$ cat config.mk
export PLATFORM = asap7
export DESIGN_NAME = fifo_uart_tx_flat
export DESIGN_NICKNAME = d
export VERILOG_FILES = /design/src/rtl/fifo_uart_tx_pkg.sv /design/src/rtl/fifo_uart_tx_if.sv /design/src/rtl/fifo_uart_tx_parity.sv /design/src/rtl/fifo_uart_tx.sv /design/src/flat_wrapper.sv
export SDC_FILE = /design/constraint.sdc
export NUM_CORES = 1
export LEC_CHECK = 0
export ABC_AREA = 1
export BUFFER_PORTS_ARGS = -buffer_cell BUFx2_ASAP7_75t_R
export CAP_MARGIN = 5
export CORE_MARGIN = 1.2
export CORE_UTILIZATION = 57
export CORNER = WC
export DETAILED_ROUTE_END_ITERATION = 8
export PLACE_DENSITY = 0.85
export SETUP_SLACK_MARGIN = 40.0
export SLEW_MARGIN = 20
export SYNTH_ARGS = -nofsm -noshare
export SYNTH_HDL_FRONTEND = slang
export SYNTH_SLANG_ARGS = --single-unit
export TNS_END_PERCENT = 100
$ cat constraint.sdc
# times in ps, capacitances in fF
create_clock -name clk -period 395 [get_ports clk]
set_clock_uncertainty 5 [all_clocks]
set_input_delay 19.75 -clock clk [delete_from_list [all_inputs] [get_ports clk]]
set_output_delay 19.75 -clock clk [all_outputs]
set_load 1 [all_outputs]
$ cat src/rtl/fifo_uart_tx_pkg.sv
// ============================================================================
// Module : fifo_uart_tx_pkg
// Brief  : Shared FSM encodings and parity-type constants for fifo_uart_tx.
// Rev    : 1.0  initial release
// ============================================================================
`default_nettype none

package fifo_uart_tx_pkg;

    localparam int DEFAULT_DATA_WIDTH = 8;

    localparam logic PAR_EVEN = 1'b0;
    localparam logic PAR_ODD  = 1'b1;

    typedef enum logic [2:0] {
        ST_IDLE   = 3'd0,
        ST_START  = 3'd1,
        ST_DATA   = 3'd2,
        ST_PARITY = 3'd3,
        ST_STOP   = 3'd4
    } tx_state_e;

endpackage : fifo_uart_tx_pkg

`default_nettype wire

$ cat src/rtl/fifo_uart_tx_if.sv
// ============================================================================
// Module : fifo_uart_tx_if
// Brief  : FIFO read-port bundle (empty / head word / pop strobe).
// Rev    : 1.0  initial release
// ============================================================================
`default_nettype none

interface fifo_uart_tx_if
    import fifo_uart_tx_pkg::*;
#(
    parameter int DATA_WIDTH = DEFAULT_DATA_WIDTH
);
    logic                  empty;
    logic [DATA_WIDTH-1:0] rd_data;
    logic                  r_inc;

    // master = consumer that pops, slave = FIFO that presents the head word
    modport master (
        input  empty,
        input  rd_data,
        output r_inc
    );

    modport slave (
        output empty,
        output rd_data,
        input  r_inc
    );
endinterface : fifo_uart_tx_if

`default_nettype wire

$ cat src/rtl/fifo_uart_tx_parity.sv
// ============================================================================
// Module : uart_parity_calc
// Brief  : Combinational even/odd parity bit over a DATA_WIDTH payload.
// Rev    : 1.0  initial release
// ============================================================================
`default_nettype none

module uart_parity_calc
    import fifo_uart_tx_pkg::*;
#(
    parameter int DATA_WIDTH = DEFAULT_DATA_WIDTH
) (
    input  wire logic [DATA_WIDTH-1:0] data,
    input  wire logic                  par_typ,
    output logic                       par_bit
);

    always_comb begin
        par_bit = (^data) ^ (par_typ == PAR_ODD);
    end

endmodule : uart_parity_calc

`default_nettype wire

$ cat src/rtl/fifo_uart_tx.sv
// ============================================================================
// Module : fifo_uart_tx
// Brief  : Drains an async-FIFO read port and serialises each word as a UART
//          frame (start, LSB-first data, optional parity, stop), 1 bit/clk.
// Rev    : 1.0  initial release
// ============================================================================
`default_nettype none

module fifo_uart_tx
    import fifo_uart_tx_pkg::*;
#(
    parameter int DATA_WIDTH = DEFAULT_DATA_WIDTH
) (
    input  wire logic           clk,
    input  wire logic           rst_n,
    fifo_uart_tx_if.master      rd_if,
    input  wire logic           par_en,
    input  wire logic           par_typ,
    output logic                tx_out,
    output logic                busy
);

    localparam int                CNT_W    = (DATA_WIDTH > 1) ? $clog2(DATA_WIDTH) : 1;
    localparam logic [CNT_W-1:0]  LAST_BIT = CNT_W'(DATA_WIDTH - 1);

    tx_state_e             r_state,   w_state_nxt;
    logic [CNT_W-1:0]      r_cnt,     w_cnt_nxt;
    logic [DATA_WIDTH-1:0] r_shift,   w_shift_nxt;
    logic                  r_par_en,  w_par_en_nxt;
    logic                  r_par_typ, w_par_typ_nxt;
    logic                  r_tx,      w_tx_nxt;
    logic                  r_busy,    w_busy_nxt;
    logic                  r_rinc,    w_rinc_nxt;
    logic                  w_capture;
    logic                  w_par_bit;

    // Rotation (not a plain shift) keeps the payload intact; XOR parity is rotation-invariant
    uart_parity_calc #(
        .DATA_WIDTH (DATA_WIDTH)
    ) u_parity (
        .data    (r_shift),
        .par_typ (r_par_typ),
        .par_bit (w_par_bit)
    );

    always_comb begin
        w_state_nxt   = r_state;
        w_cnt_nxt     = r_cnt;
        w_shift_nxt   = r_shift;
        w_par_en_nxt  = r_par_en;
        w_par_typ_nxt = r_par_typ;
        w_tx_nxt      = r_tx;
        w_busy_nxt    = r_busy;
        w_rinc_nxt    = 1'b0;
        w_capture     = 1'b0;

        case (r_state)
            ST_IDLE: begin
                w_tx_nxt  = 1'b1;
                w_capture = !rd_if.empty;
            end
            ST_START: begin
                w_state_nxt = ST_DATA;
                w_cnt_nxt   = '0;
                w_tx_nxt    = r_shift[0];
                w_shift_nxt = {r_shift[0], r_shift[DATA_WIDTH-1:1]};
            end
            ST_DATA: begin
                if (r_cnt == LAST_BIT) begin
                    w_cnt_nxt = '0;
                    if (r_par_en) begin
                        w_state_nxt = ST_PARITY;
                        w_tx_nxt    = w_par_bit;
                    end else begin
                        w_state_nxt = ST_STOP;
                        w_tx_nxt    = 1'b1;
                    end
                end else begin
                    w_cnt_nxt   = r_cnt + 1'b1;
                    w_tx_nxt    = r_shift[0];
                    w_shift_nxt = {r_shift[0], r_shift[DATA_WIDTH-1:1]};
                end
            end
            ST_PARITY: begin
                w_state_nxt = ST_STOP;
                w_tx_nxt    = 1'b1;
            end
            ST_STOP: begin
                if (!rd_if.empty) begin
                    w_capture = 1'b1;
                end else begin
                    w_state_nxt = ST_IDLE;
                    w_tx_nxt    = 1'b1;
                    w_busy_nxt  = 1'b0;
                end
            end
            default: begin
                w_state_nxt = ST_IDLE;
                w_tx_nxt    = 1'b1;
                w_busy_nxt  = 1'b0;
            end
        endcase

        if (w_capture) begin
            w_state_nxt   = ST_START;
            w_shift_nxt   = rd_if.rd_data;
            w_par_en_nxt  = par_en;
            w_par_typ_nxt = par_typ;
            w_tx_nxt      = 1'b0;
            w_rinc_nxt    = 1'b1;
            w_busy_nxt    = 1'b1;
        end
    end

    always_ff @(posedge clk or negedge rst_n) begin
        if (!rst_n) begin
            r_state   <= ST_IDLE;
            r_cnt     <= '0;
            r_shift   <= '0;
            r_par_en  <= 1'b0;
            r_par_typ <= 1'b0;
            r_tx      <= 1'b1;
            r_busy    <= 1'b0;
            r_rinc    <= 1'b0;
        end else begin
            r_state   <= w_state_nxt;
            r_cnt     <= w_cnt_nxt;
            r_shift   <= w_shift_nxt;
            r_par_en  <= w_par_en_nxt;
            r_par_typ <= w_par_typ_nxt;
            r_tx      <= w_tx_nxt;
            r_busy    <= w_busy_nxt;
            r_rinc    <= w_rinc_nxt;
        end
    end

    assign tx_out      = r_tx;
    assign busy        = r_busy;
    assign rd_if.r_inc = r_rinc;

endmodule : fifo_uart_tx

`default_nettype wire

$ cat src/flat_wrapper.sv
// flat-port wrapper written by rule: the top's interface ports become plain ports
module fifo_uart_tx_flat import fifo_uart_tx_pkg::*;
#(
    parameter int DATA_WIDTH = DEFAULT_DATA_WIDTH
)
  (clk, rst_n, par_en, par_typ, tx_out, busy, rd_if_empty, rd_if_rd_data, rd_if_r_inc);
  fifo_uart_tx_if #(.DATA_WIDTH(DATA_WIDTH)) rd_if_i ();
  input  wire logic clk;
  input  wire logic rst_n;
  input  wire logic par_en;
  input  wire logic par_typ;
  output logic tx_out;
  output logic busy;
  input wire logic [$bits(rd_if_i.empty)-1:0] rd_if_empty;
  input wire logic [$bits(rd_if_i.rd_data)-1:0] rd_if_rd_data;
  output wire logic [$bits(rd_if_i.r_inc)-1:0] rd_if_r_inc;
  assign rd_if_i.empty = rd_if_empty;
  assign rd_if_i.rd_data = rd_if_rd_data;
  assign rd_if_r_inc = rd_if_i.r_inc;
  fifo_uart_tx #(.DATA_WIDTH(DATA_WIDTH)) u_core (.clk(clk), .rst_n(rst_n), .rd_if(rd_if_i), .par_en(par_en), .par_typ(par_typ), .tx_out(tx_out), .busy(busy));
endmodule
==> metrics, run 1 <==
status=finished with violations; failing checks=hold timing; slew margin rel.=59.7%; area occupied by multi-input gates=just under 8 µm²; arrival time worst endpoint=396 ps; Wirelength per Cell=1.40 µm; combinational power share=64.6%; Fin Setup TNS=0 ps; Longest Clk Path Bufs=2; TritonCTS Buffers=3; largest net degree at the start of global routing=20; Yosys top cell area share=roughly 45%; setup violators final=0; fill cell count=about 120; full die area=59.5 µm²; # IOs=16; CP Class=flip-flop to flip-flop; sequential fraction of the synthesis area=around 45%; core area=26.9 µm²; final net count=183; Routed Antenna Nets=0; sequential share of power=between 20% and 30%; Psw=132 µW; post-DP HPWL=185 µm; final hold vios=4; gpl congestion=0.480; CP Launch Type=flip-flop; Final Cycle Share=90.4%; P_int=about 200 µW; # rows=19; Antenna Diode Count=0; maxcap violations=0; Die Ht=about 7.7 µm; CP endpoint kind=flip-flop; Vias=around 1.1k; drt total wl=between 200 and 300 µm; FF+latch count, synth=19; Final min period=357 ps; input/output buffers=15; CP required=~430 ps; vias in the first global route=1085; synth top area cells=DFFASRHQNx1 (45%), NOR2x1 (8.1%), XOR2x2 (7.0%); DRC=0; Hold WC Path Type=input port to asynchronous set/reset pin; Die Wd=7.72 µm; Cells after Synth=109; Yosys warnings=1; Clock Power Share=between 6 and 7%; Overall Global Routing Usage=slightly above 6%; drt initial violations=19; Mapped Area=between 15 and 20 µm²; clk slew on worst S/H paths=53 ps; Min Hold Slack=-1.41 ps; drt first pass iters=2; Clock Latency Late Sink=just under 70 ps; Crit Path Max Fanout=8; layout cell share with drive strength beyond 1=45.6%; H-tree Lvls=1; Synth Flop Type=DFFASRHQNx1; Synth area leader=DFFASRHQNx1; syn_area_per_cell=0.148 µm²; area grow syn2layout=32.0%; Power Dens Cells=15700 mW/mm²; first-pass GRT wire length=470 µm; CTS tree=done; Vias/cell=5.49; Register Area=7.20 µm²; FFs w/ async S/R, synth=100%; Initial Util=60.0%; count leader, synth=DFFASRHQNx1; worst vdd ir=around 0.0077 V; commonest cells in the netlist=DFFASRHQNx1 (19), NOR2x1 (15), NAND2x1 (12); unrepaired setup endpoints after global routing=yes; post-synth cell types=26; # clock sinks=19; Root Buffer Master=BUFx2; Slew @ Worst Pin=129 ps; total leakage power=0.187 µW; fmax=roughly 2800 MHz; gr ovfl total=0; Slew Viols, Final=0; Net Sw Frac=39.4%; Power Total=between 300 and 400 µW
[power groups by stage]
stage          registers (µW)  logic, µW  clock network [µW]
2_1_floorplan            96.9        183                   0
3_3_place_gp             98.6        185                   0
3_5_place_dp             99.1        187                   0
4_1_cts                  96.5        208                21.8
5_1_grt                  98.5        228                23.2
6_report                 96.6        217                21.8
[path summary, 6_finish.rpt]
check | slack, ps | cells past startpoint | end | from
min | -1 | 3 | u_core.r_shift[2]$_DFFE_PN0P_ | rst_n
min in group clk | 3 | 3 | u_core.r_shift[1]$_DFFE_PN0P_ | rd_if_rd_data[1]
min reg2reg | 96 | 2 | u_core.busy$_DFFE_PN0P_ | u_core.busy$_DFFE_PN0P_
max in group asynchronous | 315 | 3 | u_core.tx_out$_DFF_PN1_ | rst_n
max reg2reg | 38 | 8 | u_core.tx_out$_DFF_PN1_ | u_core.r_cnt[1]$_DFFE_PN0P_
max | 38 | 8 | u_core.tx_out$_DFF_PN1_ | u_core.r_cnt[1]$_DFFE_PN0P_
[cell usage in the layout (no fill, tap or decap), types with 2 or more instances in the layout]
cell         synthesis  layout
AOI21x1              5       5
NOR3x2               1       2
NOR2x1              15      14
OA21x2               8       8
BUFx2                2      43
NAND2x1             12      12
XOR2x2               7       7
INVx1               10       9
AND2x2               2       2
INVx2                2       3
NOR2x2               1       2
NAND2x2              2       2
TIEHIx1              1      19
BUFx6f               1       2
AO21x1              11      11
DFFASRHQNx1         19      19
[flip-flops by register name, summed over array words and instances (netlist names)]
name,count
u_core.rd_if.r_inc,1
u_core.r_state,3
u_core.r_par_typ,1
u_core.r_cnt,3
u_core.busy,1
u_core.tx_out,1
u_core.r_shift,8
u_core.r_par_en,1
[worst max-delay path, cell delays in order, from the launching register on]
cell,delay [ps]
DFFASRHQNx1,108
INVx2,27
NAND2x2,22
NOR2x2,24
NOR2x2,29
BUFx6f,33
NOR3x2,31
AOI21x1,31
AOI21x1,22
[through the flow]
stage / setup slack (ps) / cells / utilization [%] / area [µm²]
after floorplan: 23.0 / 127 / - / 17.0
after global placement: 22.3 / 178 / 69.9 / 18.8
after detailed placement: 11.3 / 178 / 69.9 / 18.8
after CTS: 37.3 / 199 / 76.6 / 20.6
after global routing: 23.7 / 207 / 79.2 / 21.3
final: 37.7 / 207 / 79.2 / 21.3
[cell families (layout without fill, tap and decap cells)]
logic type      Yosys count  after routing  share of synthesized area (%)
flops                    19             19                           44.7
simple gates             36             37                           22.2
other cells               1             19                          0.271
buf+inv                  18             59                           7.96
compound gates           27             27                           16.9
xor+xnor                  8              8                           7.96
[layout make-up]
cell class	count	area share [%]
clock buffer	4	1.37
inverter	13	3.08
multi-input combinational	72	37.3
sequential	19	33.9
tap	38	5.21
tie	19	3.91
timing repair buffer	42	15.3
[layer usage]
metal	share of wire, %	up-vias	track usage, %	wire, µm
M5	4.5	0	2.66	13
M4	9.3	12	2.31	27
M1	-	444	-	-
M7	0	-	0	0
M3	51	75	12.7	147
M2	35	605	12.9	101
M6	0	0	0	0
[repair_timing]
action,4_1_cts,5_1_grt
endpoints found under the hold margin,22,6
gates cloned,1,0
gates resized for setup,3,1
hold buffers,8,6
pin swaps,4,3
setup buffers,8,2
endpoints found under the setup margin,9,11
(Power assumes the default switching activity.)
==> inputs of run 2 (changes only) <==
--- a/config.mk
+++ b/config.mk
@@ -8,6 +8,7 @@
 export ABC_AREA = 1
 export BUFFER_PORTS_ARGS = -buffer_cell BUFx2_ASAP7_75t_R
 export CAP_MARGIN = 5
+export CORE_ASPECT_RATIO = 0.75
 export CORE_MARGIN = 1.2
 export CORE_UTILIZATION = 57
 export CORNER = WC
==> metrics, run 2 (synthesis results as in run 1) <==
most frequent cells in the layout=BUFx2 (36), DFFASRHQNx1 (19), TIEHIx1 (19) (was BUFx2 (43), DFFASRHQNx1 (19), TIEHIx1 (19)); # IOs=16 (unchanged); H-tree Lvls=1 (unchanged); Bufs and invs on worst path=1 (was 2); M3 usage=11.9% (was 12.7%); Vias/cell=5.80 (was 5.49); # clock sinks=19 (unchanged); leading cell type in the layout, fill and taps excluded=BUFx2 (unchanged); layout cell share with drive strength beyond 1=43.5% (was 45.6%); final hold vios=5 (was 4); Post-DP Area=18.6 µm² (was 18.8 µm²); reg2reg end=u_core.r_shift[1]$_DFFE_PN0P_ (was u_core.tx_out$_DFF_PN1_); unrepaired setup endpoints after global routing=yes (unchanged); gr ovfl total=0 (unchanged); vias in the first global route=1079 (was 1085); M4 GRT Util=3.01% (was 2.31%); Routed Antenna Nets=0 (unchanged); CP endpoint kind=flip-flop (unchanged); final setup margin=35.2 ps (was 37.7 ps); Biggest register=u_core.r_shift (unchanged); setup violators final=0 (unchanged); Crit path top cell by count=NOR2x2; Largest register FFs=8 (unchanged); Util after Layout=78.6% (was 79.2%); largest net degree at the start of global routing=20 (unchanged); R2R cell count=7 (was 8); CP Launch Type=flip-flop (unchanged); Worst path slowest cell=DFFASRHQNx1 (unchanged); design area=20.5 µm² (was 21.3 µm²); Wirelength per Cell=1.42 µm (was 1.40 µm); drt initial violations=23 (was 19); dpl ws=10.1 ps (was 11.3 ps); setup slack, reg-to-reg=35 ps (was 38 ps); Hold WC Path Type=input port to asynchronous set/reset pin (unchanged); CTS tree=done (unchanged); # rows=16 (was 19); Longest Clk Path Bufs=2 (unchanged); Die Ht=7.00 µm (was 7.72 µm); final net count=175 (was 183); first-pass GRT wire length=469 µm (was 470 µm); Antenna Diode Count=0 (unchanged); GRT busiest layer=M2 (unchanged); Power Total=330 µW (was 335 µW); arrival time worst endpoint=396 ps (about the same); slew margin rel.=60.1% (was 59.7%); Slew Viols, Final=0 (unchanged); total leakage power=0.179 µW (was 0.187 µW); Root Buffer Master=BUFx2 (unchanged); input/output buffers=15 (unchanged); Min Hold Slack=-0.823 ps (was -1.41 ps); worst vdd ir=0.00386 V (was 0.00769 V); TritonCTS Buffers=3 (unchanged); Die Wd=8.54 µm (was 7.72 µm); Crit Path Max Fanout=8 (unchanged); CP required=431 ps (was 434 ps); clk slew on worst S/H paths=49 ps (was 53 ps); area grow syn2layout=27.4% (was 32.0%); status=finished with violations (unchanged); maxcap violations=0 (unchanged); slowest stage delay, CP=103 ps (was 108 ps); Clock Latency Late Sink=68 ps (was 69 ps); Worst setup endpoint=u_core.r_shift[1]$_DFFE_PN0P_ (was u_core.tx_out$_DFF_PN1_); DRC=0 (unchanged); Final min period=360 ps (was 357 ps); Overall Global Routing Usage=6.28% (was 6.23%); Initial Util=61.7% (was 60.0%); post-DP HPWL=190 µm (was 185 µm); Top Registers=u_core.r_shift x8, u_core.r_cnt x3, u_core.r_state x3 (unchanged); core area=26.1 µm² (was 26.9 µm²); drt first pass iters=2 (unchanged); CP delay by family, top=simple AND/OR/NAND/NOR gates (was flip-flops); CP Class=flip-flop to flip-flop (unchanged); Fin Setup TNS=0 ps (unchanged); gpl congestion=0.492 (was 0.480); full die area=59.8 µm² (was 59.5 µm²); Slew @ Worst Pin=128 ps (was 129 ps); worst reg2reg startpoint=u_core.r_cnt[1]$_DFFE_PN0P_ (unchanged); Final Cycle Share=91.1% (was 90.4%); Power Dens Cells=16100 mW/mm² (was 15700 mW/mm²); Stages on worst setup path=7 (was 8); crit path from=u_core.r_cnt[1]$_DFFE_PN0P_ (unchanged); fmax=2780 MHz (was 2800 MHz); worst path cell trace=INVx2 -> NAND2x2 -> NOR2x2 -> NOR2x2 -> NOR3x2 -> NAND2x1 -> OA21x2 (was INVx2 -> NAND2x2 -> NOR2x2 -> NOR2x2 -> BUFx6f -> NOR3x2 -> AOI21x1 -> AOI21x1); Vias=1119 (was 1136); failing checks=hold timing (unchanged); M2 GRT Util=13.5% (was 12.9%); drt total wl=274 µm (was 289 µm)
-- run 2: cell count changes in the layout (fill, tap and decap cells not counted), sizes merged --
| cell | before | now |
|---|---|---|
| BUF | 46 | 38 |
-- run 2: cell type report --
class                   count  area (µm²)
multi-input cells          72        8.05
tie cells                  19       0.831
fillers                   131        5.60
inverters                  13       0.656
well taps                  32       0.933
clock buffers               4       0.292
repair buffers             34        2.57
flip-flops and latches     19        7.20
-- run 2: power by group --
part | internal, µW | leakage (µW) | switching (µW)
Combinational | 113 | 0.129 | 99.6
Sequential | 77.2 | 0.0470 | 19.6
Clock | 8.03 | 0.00377 | 13.1
Total | 198 | 0.179 | 132
-- run 2: worst min-delay path by stage --
stage	start	end	slack [ps]	cells after the start
5_1_grt	rst_n	u_core.r_cnt[1]$_DFFE_PN0P_	-0.4	3
2_1_floorplan	rst_n	u_core.tx_out$_DFF_PN1_	-28	0
6_report	rst_n	u_core.r_shift[6]$_DFFE_PN0P_	-0.8	3
4_1_cts	rst_n	u_core.r_cnt[0]$_DFFE_PN0P_	1	3
3_3_place_gp	rst_n	u_core.r_cnt[1]$_DFFE_PN0P_	41	1
3_5_place_dp	rst_n	u_core.r_cnt[0]$_DFFE_PN0P_	42	1
-- run 2: worst register-to-register path, delay by kind of cell, from the launching register on --
family / cells / stage delay [ps]
buffers and inverters: 1 / 23
AOI/OAI and AO/OA: 1 / 36
DFF: 1 / 103
and+or+nand+nor: 5 / 165
-- run 2: metrics by stage --
step	hold WS (ps)	std cells
finish	-0.823	193
global route	-0.435	193
CTS	1.07	192
detailed placement	41.6	172
global placement	41.0	172
floorplan	-28.1	127
-- run 2: metal layers --
layer  wire length [µm]  vias up
M4                   29       12
M3                  135       59
M5                   11        0
M2                   97      620
M7                    0        -
M6                    0        0
M1                    -      428
-- run 2: timing repair --
item | CTS | global route
pin swaps | 5 | 7
hold endpoints to repair | 22 | 0
hold buffers | 7 | 0
gates cloned | 1 | 0
setup endpoints to repair | 9 | 11
gates resized for setup | 3 | 1
setup buffers | 8 | 1
